==> src/rtl/regwb_pkg.sv <==
// Shared widths, FSM state type and queue entry layout for the register-file writeback arbiter.
package regwb_pkg;

  localparam int XLEN       = 64;
  localparam int REG_ADDR_W = 5;
  localparam int NUM_REGS   = 32;

  typedef enum logic {
    ST_INIT,
    ST_RUN
  } state_t;

  typedef struct packed {
    logic [REG_ADDR_W-1:0] rd;
    logic [XLEN-1:0]       data;
  } wb_entry_t;

endpackage

==> src/rtl/regwb_fifo.sv <==
// Per-requester writeback queue; exposes every slot's valid bit and destination register
// so the top level can flag pending writes to the decode read addresses.
module regwb_fifo
  import regwb_pkg::*;
#(
  parameter int DEPTH = 2
) (
  input  logic                             clk,
  input  logic                             reset,
  input  logic                             i_push,
  input  wb_entry_t                        i_entry,
  input  logic                             i_pop,
  output wb_entry_t                        o_head,
  output logic                             o_full,
  output logic                             o_empty,
  output logic [DEPTH-1:0]                 o_valid,
  output logic [DEPTH-1:0][REG_ADDR_W-1:0] o_rd
);

  localparam int PTR_W = $clog2(DEPTH);

  wb_entry_t        r_mem [DEPTH];
  logic [DEPTH-1:0] r_valid;
  logic [PTR_W-1:0] r_wrPtr;
  logic [PTR_W-1:0] r_rdPtr;
  logic             w_doPush;
  logic             w_doPop;

  assign o_full   = &r_valid;
  assign o_empty  = ~|r_valid;
  assign w_doPush = i_push && !o_full;
  assign w_doPop  = i_pop && !o_empty;

  // Per-slot valid bits double as occupancy; pointers wrap naturally because DEPTH is a power of two.
  always_ff @(posedge clk or negedge reset) begin
    if (!reset) begin
      r_valid <= '0;
      r_wrPtr <= '0;
      r_rdPtr <= '0;
    end else begin
      if (w_doPush) begin
        r_valid[r_wrPtr] <= 1'b1;
        r_wrPtr          <= r_wrPtr + 1'b1;
      end
      if (w_doPop) begin
        r_valid[r_rdPtr] <= 1'b0;
        r_rdPtr          <= r_rdPtr + 1'b1;
      end
    end
  end

  always_ff @(posedge clk) begin
    if (w_doPush) begin
      r_mem[r_wrPtr] <= i_entry;
    end
  end

  assign o_head  = r_mem[r_rdPtr];
  assign o_valid = r_valid;

  always_comb begin
    o_rd = '0;
    for (int i = 0; i < DEPTH; i++) begin
      o_rd[i] = r_mem[i].rd;
    end
  end

endmodule

==> src/rtl/regwb_arbiter.sv <==
// Register-file write-port controller: init sweep after reset, then round-robin ALU/LSU writeback with RAW hazard flags.
// Define REGWB_STATS_EN to add the stat_grants / stat_conflicts saturating counters.
module regwb_arbiter #(
  parameter int DEPTH    = 2,
  parameter int XLEN     = 64,
  parameter int INIT_IDX = 1
) (
  input  logic            clk,
  input  logic            reset,
  output logic            init_done,
  input  logic            alu_valid,
  output logic            alu_ready,
  input  logic [4:0]      alu_rd,
  input  logic [XLEN-1:0] alu_data,
  input  logic            lsu_valid,
  output logic            lsu_ready,
  input  logic [4:0]      lsu_rd,
  input  logic [XLEN-1:0] lsu_data,
  input  logic [4:0]      ReadReg1,
  input  logic [4:0]      ReadReg2,
  output logic            hazard1,
  output logic            hazard2,
  output logic            RegWrite,
  output logic [4:0]      WriteReg,
  output logic [XLEN-1:0] WriteData
`ifdef REGWB_STATS_EN
  ,
  output logic [31:0]     stat_grants,
  output logic [31:0]     stat_conflicts
`endif
);

  import regwb_pkg::*;

  localparam int PKG_W = regwb_pkg::XLEN;

  state_t                           r_state;
  state_t                           w_nextState;
  logic [5:0]                       r_idx;
  logic                             r_rrLsu;
  logic                             r_regWrite;
  logic [REG_ADDR_W-1:0]            r_writeReg;
  logic [XLEN-1:0]                  r_writeData;

  wb_entry_t                        w_aluIn;
  wb_entry_t                        w_lsuIn;
  wb_entry_t                        w_aluHead;
  wb_entry_t                        w_lsuHead;
  wb_entry_t                        w_grantEntry;
  logic                             w_aluFull;
  logic                             w_aluEmpty;
  logic                             w_lsuFull;
  logic                             w_lsuEmpty;
  logic [DEPTH-1:0]                 w_aluValidVec;
  logic [DEPTH-1:0]                 w_lsuValidVec;
  logic [DEPTH-1:0][REG_ADDR_W-1:0] w_aluRdVec;
  logic [DEPTH-1:0][REG_ADDR_W-1:0] w_lsuRdVec;
  logic                             w_run;
  logic                             w_popAlu;
  logic                             w_popLsu;
  logic                             w_pop;
  logic                             w_both;
  logic                             w_match1;
  logic                             w_match2;

  assign w_run     = (r_state == ST_RUN);
  assign alu_ready = w_run && !w_aluFull;
  assign lsu_ready = w_run && !w_lsuFull;

  always_comb begin
    w_aluIn      = '0;
    w_aluIn.rd   = alu_rd;
    w_aluIn.data = PKG_W'(alu_data);
    w_lsuIn      = '0;
    w_lsuIn.rd   = lsu_rd;
    w_lsuIn.data = PKG_W'(lsu_data);
  end

  regwb_fifo #(.DEPTH(DEPTH)) u_aluQ (
    .clk     (clk),
    .reset   (reset),
    .i_push  (alu_valid && alu_ready),
    .i_entry (w_aluIn),
    .i_pop   (w_popAlu),
    .o_head  (w_aluHead),
    .o_full  (w_aluFull),
    .o_empty (w_aluEmpty),
    .o_valid (w_aluValidVec),
    .o_rd    (w_aluRdVec)
  );

  regwb_fifo #(.DEPTH(DEPTH)) u_lsuQ (
    .clk     (clk),
    .reset   (reset),
    .i_push  (lsu_valid && lsu_ready),
    .i_entry (w_lsuIn),
    .i_pop   (w_popLsu),
    .o_head  (w_lsuHead),
    .o_full  (w_lsuFull),
    .o_empty (w_lsuEmpty),
    .o_valid (w_lsuValidVec),
    .o_rd    (w_lsuRdVec)
  );

  always_ff @(posedge clk or negedge reset) begin
    if (!reset) begin
      r_state <= ST_INIT;
    end else begin
      r_state <= w_nextState;
    end
  end

  // r_idx[5] marks the sweep as finished; the extra INIT cycle lets the idx 31 write stand for a full cycle.
  always_comb begin
    w_nextState = r_state;
    w_popAlu    = 1'b0;
    w_popLsu    = 1'b0;
    case (r_state)
      ST_INIT: begin
        if (r_idx[5]) begin
          w_nextState = ST_RUN;
        end
      end
      ST_RUN: begin
        if (!w_aluEmpty && (w_lsuEmpty || !r_rrLsu)) begin
          w_popAlu = 1'b1;
        end else if (!w_lsuEmpty) begin
          w_popLsu = 1'b1;
        end
      end
      default: w_nextState = ST_INIT;
    endcase
  end

  assign w_pop        = w_popAlu || w_popLsu;
  assign w_both       = w_run && !w_aluEmpty && !w_lsuEmpty;
  assign w_grantEntry = w_popLsu ? w_lsuHead : w_aluHead;

  always_ff @(posedge clk or negedge reset) begin
    if (!reset) begin
      r_idx       <= '0;
      r_rrLsu     <= 1'b0;
      r_regWrite  <= 1'b0;
      r_writeReg  <= '0;
      r_writeData <= '0;
    end else if (r_state == ST_INIT) begin
      if (!r_idx[5]) begin
        r_regWrite  <= 1'b1;
        r_writeReg  <= r_idx[4:0];
        r_writeData <= (INIT_IDX != 0) ? XLEN'(r_idx[4:0]) : '0;
        r_idx       <= r_idx + 6'd1;
      end else begin
        r_regWrite <= 1'b0;
      end
    end else begin
      r_regWrite <= w_pop && (w_grantEntry.rd != '0);
      if (w_pop) begin
        r_writeReg  <= w_grantEntry.rd;
        r_writeData <= XLEN'(w_grantEntry.data);
      end
      if (w_both) begin
        r_rrLsu <= ~r_rrLsu;
      end
    end
  end

  // A write is pending while it sits in either queue or is on the port this cycle.
  always_comb begin
    w_match1 = r_regWrite && (r_writeReg == ReadReg1);
    w_match2 = r_regWrite && (r_writeReg == ReadReg2);
    for (int i = 0; i < DEPTH; i++) begin
      w_match1 = w_match1
               || (w_aluValidVec[i] && (w_aluRdVec[i] == ReadReg1))
               || (w_lsuValidVec[i] && (w_lsuRdVec[i] == ReadReg1));
      w_match2 = w_match2
               || (w_aluValidVec[i] && (w_aluRdVec[i] == ReadReg2))
               || (w_lsuValidVec[i] && (w_lsuRdVec[i] == ReadReg2));
    end
  end

  assign hazard1   = !w_run || ((ReadReg1 != '0) && w_match1);
  assign hazard2   = !w_run || ((ReadReg2 != '0) && w_match2);
  assign init_done = w_run;
  assign RegWrite  = r_regWrite;
  assign WriteReg  = r_writeReg;
  assign WriteData = r_writeData;

`ifdef REGWB_STATS_EN
  logic [31:0] r_statGrants;
  logic [31:0] r_statConflicts;

  always_ff @(posedge clk or negedge reset) begin
    if (!reset) begin
      r_statGrants    <= '0;
      r_statConflicts <= '0;
    end else if (w_run) begin
      if (w_pop && (w_grantEntry.rd != '0) && (r_statGrants != '1)) begin
        r_statGrants <= r_statGrants + 32'd1;
      end
      if (w_both && (r_statConflicts != '1)) begin
        r_statConflicts <= r_statConflicts + 32'd1;
      end
    end
  end

  assign stat_grants    = r_statGrants;
  assign stat_conflicts = r_statConflicts;
`endif

endmodule

==> config.mk <==
export PLATFORM = ihp-sg13g2
export DESIGN_NAME = regwb_arbiter
export DESIGN_NICKNAME = d
export VERILOG_FILES = /design/src/rtl/regwb_pkg.sv /design/src/rtl/regwb_fifo.sv /design/src/rtl/regwb_arbiter.sv
export SDC_FILE = /design/constraint.sdc
export NUM_CORES = 1
export LEC_CHECK = 0
export ABC_CLOCK_PERIOD_IN_PS = 1300
export BUFFER_PORTS_ARGS = -buffer_cell sg13g2_buf_1
export CORE_ASPECT_RATIO = 1.5
export CORE_MARGIN = 20
export CORE_UTILIZATION = 48
export CTS_CLUSTER_DIAMETER = 200
export CTS_CLUSTER_SIZE = 5
export DETAILED_ROUTE_END_ITERATION = 10
export PLACE_DENSITY_LB_ADDON = 0.1
export SKIP_CTS_REPAIR_TIMING = 1
export SYNTH_ARGS = -nofsm -noshare
export SYNTH_HDL_FRONTEND = slang
export SYNTH_SLANG_ARGS = --single-unit
==> constraint.sdc <==
create_clock -name clk -period 1.3 [get_ports clk]
set_input_delay 0.065 -clock clk [delete_from_list [all_inputs] [get_ports clk]]
set_output_delay 0.065 -clock clk [all_outputs]
set_load 0.02 [all_outputs]
==> ihp-sg13g2_excerpts/config.mk <==
# Some lines of ihp-sg13g2/config.mk
# A value set with ?= is a default, which the design's own settings replace.
export DONT_USE_CELLS += \
sg13g2_lgcp_1 \
sg13g2_sighold \
sg13g2_slgcp_1 \
sg13g2_dfrbp_2
export MIN_ROUTING_LAYER    ?= Metal2
export MAX_ROUTING_LAYER    ?= Metal5
==> ihp-sg13g2_excerpts/tech.lef <==
# Some lines of ihp-sg13g2/lef/sg13g2_tech.lef
LAYER Metal2
  TYPE ROUTING ;
  DIRECTION VERTICAL ;
  PITCH 0.48 ;
  WIDTH 0.20 ;
END Metal2
LAYER Metal3
  TYPE ROUTING ;
  DIRECTION HORIZONTAL ;
  PITCH 0.42 ;
  WIDTH 0.20 ;
END Metal3
LAYER Metal4
  TYPE ROUTING ;
  DIRECTION VERTICAL ;
  PITCH 0.48 ;
  WIDTH 0.20 ;
END Metal4
LAYER Metal5
  TYPE ROUTING ;
  DIRECTION HORIZONTAL ;
  PITCH 0.42 ;
  WIDTH 0.20 ;
END Metal5
# Some lines of ihp-sg13g2/lef/sg13g2_stdcell.lef
SITE CoreSite
  CLASS CORE ;
  SIZE 0.48 BY 3.78 ;
END CoreSite
==> ihp-sg13g2_excerpts/setRC.tcl <==
# Some lines of ihp-sg13g2/setRC.tcl
# Resistance in kohm and capacitance in pF, per um of wire. Final timing uses extracted values instead.
set_layer_rc -layer Metal2 -resistance 2.53519E-03 -capacitance 1.69121E-04
set_layer_rc -layer Metal3 -resistance 1.54329E-03 -capacitance 1.82832E-04
set_layer_rc -layer Metal4 -resistance 6.31424E-04 -capacitance 1.66454E-04
set_layer_rc -layer Metal5 -resistance 6.84051E-04 -capacitance 8.57431E-05
set_wire_rc -signal -resistance 2.07259E-03 -capacitance 1.73072E-04
set_wire_rc -clock -resistance 2.48603E-03 -capacitance 1.44812E-04
==> ihp-sg13g2_excerpts/cells.lib <==
/* An excerpt, not the whole library; the values are those that the flow read. It holds, for a
   selection of cell families, the type with the most total area after synthesis. Some cells of the
   worst setup path after layout are included. Some of that path's arcs have their delay table, with
   only the index points near the path's slews and loads. Of an arc's conditions, only those that
   set its delay on the path are kept. Everything else is left out. */
/* ihp-sg13g2/lib/sg13g2_stdcell_typ_1p20V_25C.lib */
library (sg13g2_stdcell_typ_1p20V_25C) {
  delay_model : table_lookup;
  capacitive_load_unit (1,pf);
  leakage_power_unit : "1pW";
  time_unit : "1ns";
  voltage_unit : "1V";
  input_threshold_pct_fall : 50;
  input_threshold_pct_rise : 50;
  nom_temperature : 25;
  nom_voltage : 1.2;
  output_threshold_pct_fall : 50;
  output_threshold_pct_rise : 50;
  slew_lower_threshold_pct_fall : 20;
  slew_lower_threshold_pct_rise : 20;
  slew_upper_threshold_pct_fall : 80;
  slew_upper_threshold_pct_rise : 80;
  operating_conditions (sg13g2_stdcell_typ_1p20V_25C) {
    process : 1;
    temperature : 25;
    voltage : 1.2;
  }
  lu_table_template (TIMING_DELAY_7x7ds1) {
    variable_1 : input_net_transition;
    variable_2 : total_output_net_capacitance;
  }
  cell (sg13g2_and4_1) {
    area : 14.5152;
    pin (X) {
      direction : "output";
      function : "(A*B*C*D)";
      timing () {
        related_pin : "B";
        timing_sense : positive_unate;
        timing_type : combinational;
        cell_fall (TIMING_DELAY_7x7ds1) {
          index_1 ("0.0186, 0.0966");
          index_2 ("0.001, 0.0234, 0.039");
          values ( \
            "0.069027, 0.126704, 0.161655", \
            "0.106531, 0.165229, 0.200373" \
          );
        }
      }
    }
    pin (A) {
      direction : "input";
      capacitance : 0.00236977;
      rise_capacitance : 0.0023564;
      fall_capacitance : 0.00238314;
    }
    pin (B) {
      direction : "input";
      capacitance : 0.00249579;
      rise_capacitance : 0.00253026;
      fall_capacitance : 0.00246131;
    }
    pin (C) {
      direction : "input";
      capacitance : 0.00249119;
      rise_capacitance : 0.00253497;
      fall_capacitance : 0.00244741;
    }
    pin (D) {
      direction : "input";
      capacitance : 0.00249915;
      rise_capacitance : 0.00255237;
      fall_capacitance : 0.00244592;
    }
  }
  cell (sg13g2_buf_4) {
    area : 14.5152;
    pin (X) {
      direction : "output";
      function : "A";
      timing () {
        related_pin : "A";
        timing_sense : positive_unate;
        timing_type : combinational;
        cell_fall (TIMING_DELAY_7x7ds1) {
          index_1 ("0.0186, 0.0966");
          index_2 ("0.001, 0.0936, 0.156");
          values ( \
            "0.0624446, 0.126646, 0.162059", \
            "0.0998451, 0.165055, 0.200625" \
          );
        }
      }
    }
    pin (A) {
      direction : "input";
      capacitance : 0.00370215;
      rise_capacitance : 0.0038592;
      fall_capacitance : 0.00354511;
    }
  }
  cell (sg13g2_dfrbpq_1) {
    area : 48.9888;
    cell_leakage_power : 510.516;
    pin (Q) {
      direction : "output";
      function : "IQ";
    }
    pin (CLK) {
      direction : "input";
      capacitance : 0.00276968;
      rise_capacitance : 0.00296935;
      fall_capacitance : 0.00253673;
    }
    pin (D) {
      direction : "input";
      capacitance : 0.00141962;
      rise_capacitance : 0.00140953;
      fall_capacitance : 0.00142972;
    }
    pin (RESET_B) {
      direction : "input";
      capacitance : 0.00508666;
      rise_capacitance : 0.00509659;
      fall_capacitance : 0.00507838;
    }
    ff (IQ,IQN) {
      clear : "RESET_B'";
      clocked_on : "CLK";
      next_state : "D";
    }
  }
  cell (sg13g2_mux2_1) {
    area : 18.144;
    cell_leakage_power : 246.339;
    pin (X) {
      direction : "output";
      function : "(!S*A0)+(S*A1)";
    }
    pin (A0) {
      direction : "input";
      capacitance : 0.00278055;
      rise_capacitance : 0.00282301;
      fall_capacitance : 0.00273808;
    }
    pin (A1) {
      direction : "input";
      capacitance : 0.00288461;
      rise_capacitance : 0.0029269;
      fall_capacitance : 0.00284232;
    }
    pin (S) {
      direction : "input";
      capacitance : 0.00505031;
      rise_capacitance : 0.00509659;
      fall_capacitance : 0.00500403;
    }
  }
  cell (sg13g2_nand3_1) {
    area : 9.072;
    cell_leakage_power : 87.1848;
    pin (Y) {
      direction : "output";
      function : "!(A*B*C)";
      timing () {
        related_pin : "B";
        timing_sense : negative_unate;
        timing_type : combinational;
        cell_fall (TIMING_DELAY_7x7ds1) {
          index_1 ("0.0966, 0.174, 0.3294");
          index_2 ("0.001, 0.0234");
          values ( \
            "0.0793009, 0.223065", \
            "0.0964369, 0.254611", \
            "0.119542, 0.308527" \
          );
        }
      }
    }
    pin (A) {
      direction : "input";
      capacitance : 0.00287977;
      rise_capacitance : 0.00291574;
      fall_capacitance : 0.0028438;
    }
    pin (B) {
      direction : "input";
      capacitance : 0.00300949;
      rise_capacitance : 0.00311491;
      fall_capacitance : 0.00290407;
    }
    pin (C) {
      direction : "input";
      capacitance : 0.00297917;
      rise_capacitance : 0.00310025;
      fall_capacitance : 0.00285809;
    }
  }
  cell (sg13g2_nor4_2) {
    area : 21.7728;
    pin (Y) {
      direction : "output";
      function : "!(A+B+C+D)";
      timing () {
        related_pin : "D";
        timing_sense : negative_unate;
        timing_type : combinational;
        cell_rise (TIMING_DELAY_7x7ds1) {
          index_1 ("0.0186, 0.0966, 0.174");
          index_2 ("0.001, 0.0468, 0.078");
          values ( \
            "0.0622659, 0.339914, 0.524625", \
            "0.0865372, 0.365531, 0.550956", \
            "0.10441, 0.392836, 0.578081" \
          );
        }
      }
    }
    pin (A) {
      direction : "input";
      capacitance : 0.00575888;
      rise_capacitance : 0.00569235;
      fall_capacitance : 0.0058254;
    }
    pin (B) {
      direction : "input";
      capacitance : 0.00571716;
      rise_capacitance : 0.00569981;
      fall_capacitance : 0.0057345;
    }
    pin (C) {
      direction : "input";
      capacitance : 0.00567206;
      rise_capacitance : 0.00570015;
      fall_capacitance : 0.00564397;
    }
    pin (D) {
      direction : "input";
      capacitance : 0.00553397;
      rise_capacitance : 0.00571868;
      fall_capacitance : 0.00534926;
    }
  }
  cell (sg13g2_o21ai_1) {
    area : 9.072;
    cell_leakage_power : 126.64;
    pin (Y) {
      direction : "output";
      function : "!((A1+A2)*B1)";
    }
    pin (A1) {
      direction : "input";
      capacitance : 0.00337155;
      rise_capacitance : 0.00346418;
      fall_capacitance : 0.00327892;
    }
    pin (A2) {
      direction : "input";
      capacitance : 0.0033406;
      rise_capacitance : 0.00352754;
      fall_capacitance : 0.00315366;
    }
    pin (B1) {
      direction : "input";
      capacitance : 0.00320963;
      rise_capacitance : 0.00329962;
      fall_capacitance : 0.00311964;
    }
  }
  cell (sg13g2_xor2_1) {
    area : 14.5152;
    cell_leakage_power : 184.817;
    pin (X) {
      direction : "output";
      function : "(A^B)";
      timing () {
        related_pin : "A";
        timing_sense : positive_unate;
        timing_type : combinational;
        when : "!B";
        cell_fall (TIMING_DELAY_7x7ds1) {
          index_1 ("0.0186, 0.0966");
          index_2 ("0.001, 0.0234, 0.039");
          values ( \
            "0.0876569, 0.14919, 0.184604", \
            "0.116582, 0.179129, 0.214719" \
          );
        }
      }
    }
    pin (A) {
      direction : "input";
      capacitance : 0.00574527;
      rise_capacitance : 0.00581365;
      fall_capacitance : 0.00567688;
    }
    pin (B) {
      direction : "input";
      capacitance : 0.00513561;
      rise_capacitance : 0.00521677;
      fall_capacitance : 0.00505445;
    }
  }
}
=== Use of the excerpt's cells after synthesis ===
{| class="wikitable"
|+ Instances and area
! library cell !! number !! area (um^2)
|-
| dfrbpq_1 || 362 || 17733.9
|-
| mux2_1 || 353 || 6404.8
|-
| o21ai_1 || 189 || 1714.6
|-
| nand3_1 || 71 || 644.1
|-
| xor2_1 || 41 || 595.1
|-
| buf_4 || 11 || 159.7
|-
| and4_1 || 2 || 29.0
|-
| types not in the excerpt (26) || 344 || 3659.4
|-
| all cells || 1373 || 30940.7
|}

=== Slew, load and delay along the final worst setup path ===
With extracted wires. A load is pins plus wire; the timer also models wire resistance, so a delay can differ from the table's value at that load.

* Path type: reg2out
* Launch clock arrival: 0.3166 ns

{| class="wikitable"
|+ Arcs
! library cell !! arc !! edge in and out !! input wire delay (ns) !! input transition (ns) !! fanout !! output load (pF) !! arc delay (ns) !! output arrival (ns)
|-
| dfrbpq_2 || CLK -> Q || rise -> fall || 0.0000 || 0.0217 || 2 || 0.0141 || 0.1860 || 0.5025
|-
| buf_4 || A -> X || fall -> fall || 0.0002 || 0.0346 || 4 || 0.0251 || 0.0867 || 0.5894
|-
| xor2_1 || A -> X || fall -> fall || 0.0004 || 0.0332 || 1 || 0.0065 || 0.1083 || 0.6980
|-
| nor4_2 || D -> Y || fall -> rise || 0.0001 || 0.0860 || 1 || 0.0086 || 0.1295 || 0.8276
|-
| nand3_1 || B -> Y || rise -> fall || 0.0001 || 0.1357 || 1 || 0.0044 || 0.1108 || 0.9384
|-
| and4_1 || B -> X || fall -> fall || 0.0000 || 0.0720 || 1 || 0.0070 || 0.1103 || 1.0488
|-
| a22oi_1 || B2 -> Y || fall -> rise || 0.0001 || 0.0351 || 1 || 0.0166 || 0.1477 || 1.1966
|-
| buf_2 || A -> X || rise -> rise || 0.0004 || 0.1734 || 1 || 0.0247 || 0.1550 || 1.3520
|}

* Arrival time: 1.3524 ns
* Required time: 1.2350 ns
* Slack: -0.1174 ns

==> flow_metrics.env <==
export IMPL_status="finished with violations"
export IMPL_failed_checks="max-fanout violations, negative setup slack"
export IMPL_cp_max_fo=4
export IMPL_max_stage_delay_ps=190
export IMPL_skew_ps=7.87
export IMPL_nets=2350
export IMPL_routabilityCongestion=0.551
export IMPL_ys_seq_elements=362
export IMPL_rsz0062_at_grt="yes"
export IMPL_r2r_end="WriteData[47]$_DFFE_PN0P_"
export IMPL_area_growth_pct=36.5
export IMPL_path_class="register to primary output"
export IMPL_fmax_mhz=706
export IMPL_grt_pass1_vias=12500
export IMPL_grt_start_max_net_pins=17
export IMPL_hold_class="register to register"
export IMPL_grt_pass1_wl_um=91900
export IMPL_core_area_mm2=0.0633
export IMPL_rr_startpoint="u_aluQ.o_valid[0]$_DFF_PN0_"
export IMPL_synth_area_mm2=0.0309
export IMPL_row_count=81
export IMPL_final_cell_mix="mux2_1, dfrbpq_1, buf_1, tiehi, o21ai_1"
export IMPL_yosys_area_top_type_share_pct=57.3
export IMPL_die_area_mm2=0.0868
export IMPL_arrival_ps=1350
export IMPL_cp_end_kind="primary output"
export IMPL_ys_warn_count=1
export IMPL_min_period_over_period_pct=109
export IMPL_crit_buf_inv=2
export IMPL_drt_wirelength_per_cell_um=28.7
export IMPL_setup_viol=2
export IMPL_min_to="r_idx[4]$_DFFE_PN0P_"
export IMPL_setup_ws_ps=-117
export IMPL_die_x_um=247
export IMPL_critical_path_slowest_cell="dfrbpq_2"
export IMPL_cts_sinks=362
export IMPL_startpoint_type="register"
export IMPL_cts_made_buffers=90
export IMPL_syn_inst=1373
export IMPL_vdd_ir_drop_worst_mv=18.7
export IMPL_p_leak_nw=1700
export IMPL_drt_total_wl_um=63300
export IMPL_crit_family="simple AND/OR/NAND/NOR gates"
export IMPL_vias=12000
export IMPL_drtAntennaViolNets=0
export IMPL_drtIter0Drc=498
export IMPL_clk_path_buf_depth=3
export IMPL_reg2regPathDepth=9
export IMPL_grt_overflow_total=0
export IMPL_slew_headroom_pct=89.0
export IMPL_ys_flop_type="dfrbpq_1"
export IMPL_drc=0
export IMPL_ios=227
export IMPL_ys_seq_area_share_pct=57.3
export IMPL_dr_pass1_iters=4
export IMPL_drv_max_cap_violation_count=0
export IMPL_rrSetupSlack_ps=70
export IMPL_diodes=0
export IMPL_syn_avg_cell_area_um2=22.5
export IMPL_hp_start="r_idx[4]$_DFFE_PN0P_"
export IMPL_clkTransAtPathRegs_ps=20
export IMPL_hold_depth=1
export IMPL_maxSlewViolCount=0
export IMPL_final_common_cell="mux2_1"
export IMPL_tritoncts="built"
export IMPL_taps=0
export IMPL_antenna_found_initial=0
export IMPL_die_h_um=351
export IMPL_viasPerCell=5.44
export IMPL_yosys_area_top_type="dfrbpq_1"
export IMPL_io_buffers=226
export IMPL_p_total_mw=56.6
export IMPL_htreeDepth=4
export IMPL_power_density_mw_per_mm2=1340
export IMPL_drv_fanout=1
export IMPL_tightest_slew_ps=276
export IMPL_hpwl_um=48600
export IMPL_worst_ep_required_time_ps=1240
export IMPL_synthTopCellsByArea="dfrbpq_1, mux2_1, o21ai_1"
export IMPL_final_layout_size_suffix_gt1_share_pct=11.5
export IMPL_worstPathCellList="buf_4 > xor2_1 > nor4_2 > nand3_1 > and4_1 > a22oi_1 > buf_2"
export IMPL_period_minus_slack_ps=1420
export IMPL_yosysUniqueCellTypes=33
export IMPL_setup_tns_ps=-228
export IMPL_cts_root_buffer="buf_16"
export IMPL_insertion_delay_ps=320
export IMPL_start_util_pct=48.8
export IMPL_grt_usage_pct=9.36
export IMPL_final_hold_viol_count=0
==> worst max path at each step <==
stage / startpoint / to / slack (ps) / depth (start not counted)
after floorplan: init_done$_DFF_PN0_ / u_lsuQ.r_mem[0][68]$_DFFE_PP_ / 140 / 8
after CTS: u_aluQ.r_mem[0][65]$_DFFE_PP_ / hazard2 / -310 / 6
after global placement: init_done$_DFF_PN0_ / WriteData[35]$_DFFE_PN0P_ / 10 / 7
after detailed placement: init_done$_DFF_PN0_ / WriteData[27]$_DFFE_PN0P_ / -2 / 7
final: u_aluQ.r_mem[0][64]$_DFFE_PP_ / hazard1 / -120 / 7
after global routing: u_aluQ.r_mem[0][65]$_DFFE_PP_ / hazard2 / -220 / 6
==> state kept, by name, summed over array words and instances (netlist names), 2 cells and up <==
signal          count
u_aluQ.o_valid      2
u_lsuQ.o_valid      2
u_aluQ.r_mem      138
u_lsuQ.r_mem      138
WriteData          64
r_idx               6
WriteReg            5
==> cell usage after synthesis (10+ instances only) <==
library cell	count
dfrbpq_1	362
mux2_1	353
o21ai_1	189
nand2_1	73
nand3_1	71
nand2b_1	61
buf_1	48
xor2_1	41
buf_2	30
buf_8	24
xnor2_1	19
nor4_1	13
mux2_2	12
buf_4	11
inv_1	10
==> final cells by class <==
cell class	instances	area [µm²]
Timing Repair Buffer	574	6230
Multi-Input combinational cell	883	11700
Clock buffer	98	4420
Sequential cell	362	17800
Fill cell	2881	21100
Inverter	11	72.6
Tie cell	276	2000
==> per-layer routing <==
| metal | GRT usage, % | wire, µm | vias to the layer above |
|---|---|---|---|
| Metal1 | - | - | 6488 |
| Metal2 | 22.5 | 33600 | 5385 |
| Metal3 | 15.7 | 29000 | 118 |
| Metal4 | 0.0352 | 741 | 0 |
| Metal5 | 0 | 0 | - |
==> through the flow <==
| step | worst slack (ps) | hold WS (ps) | instances | cell area [µm²] | util [%] |
|---|---|---|---|---|---|
| floorplan | 139 | 162 | 1648 | 32900 | - |
| global placement | 14.6 | 264 | 1952 | 35200 | 55.5 |
| detailed placement | -1.70 | 269 | 1953 | 35200 | 55.5 |
| CTS | -314 | -107 | 2051 | 39600 | 62.5 |
| global route | -216 | 270 | 2204 | 42200 | 66.7 |
| finish | -117 | 275 | 2204 | 42200 | 66.7 |
==> cell families after synthesis <==
family	Yosys count	synth area share, %
other	1	0.0235
AND/OR/NAND/NOR	243	6.82
AO/OA/AOI/OAI	215	6.53
multiplexers	365	21.5
flip-flops	362	57.3
XOR/XNOR	60	2.81
buffers and inverters	127	5.03
==> report_power, final <==
part,switching [mW],internal (mW),total [mW]
Combinational,7.36,9.10,16.5
Sequential,2.11,23.0,25.2
Clock,4.16,10.8,15.0
(Power assumes the default switching activity.)
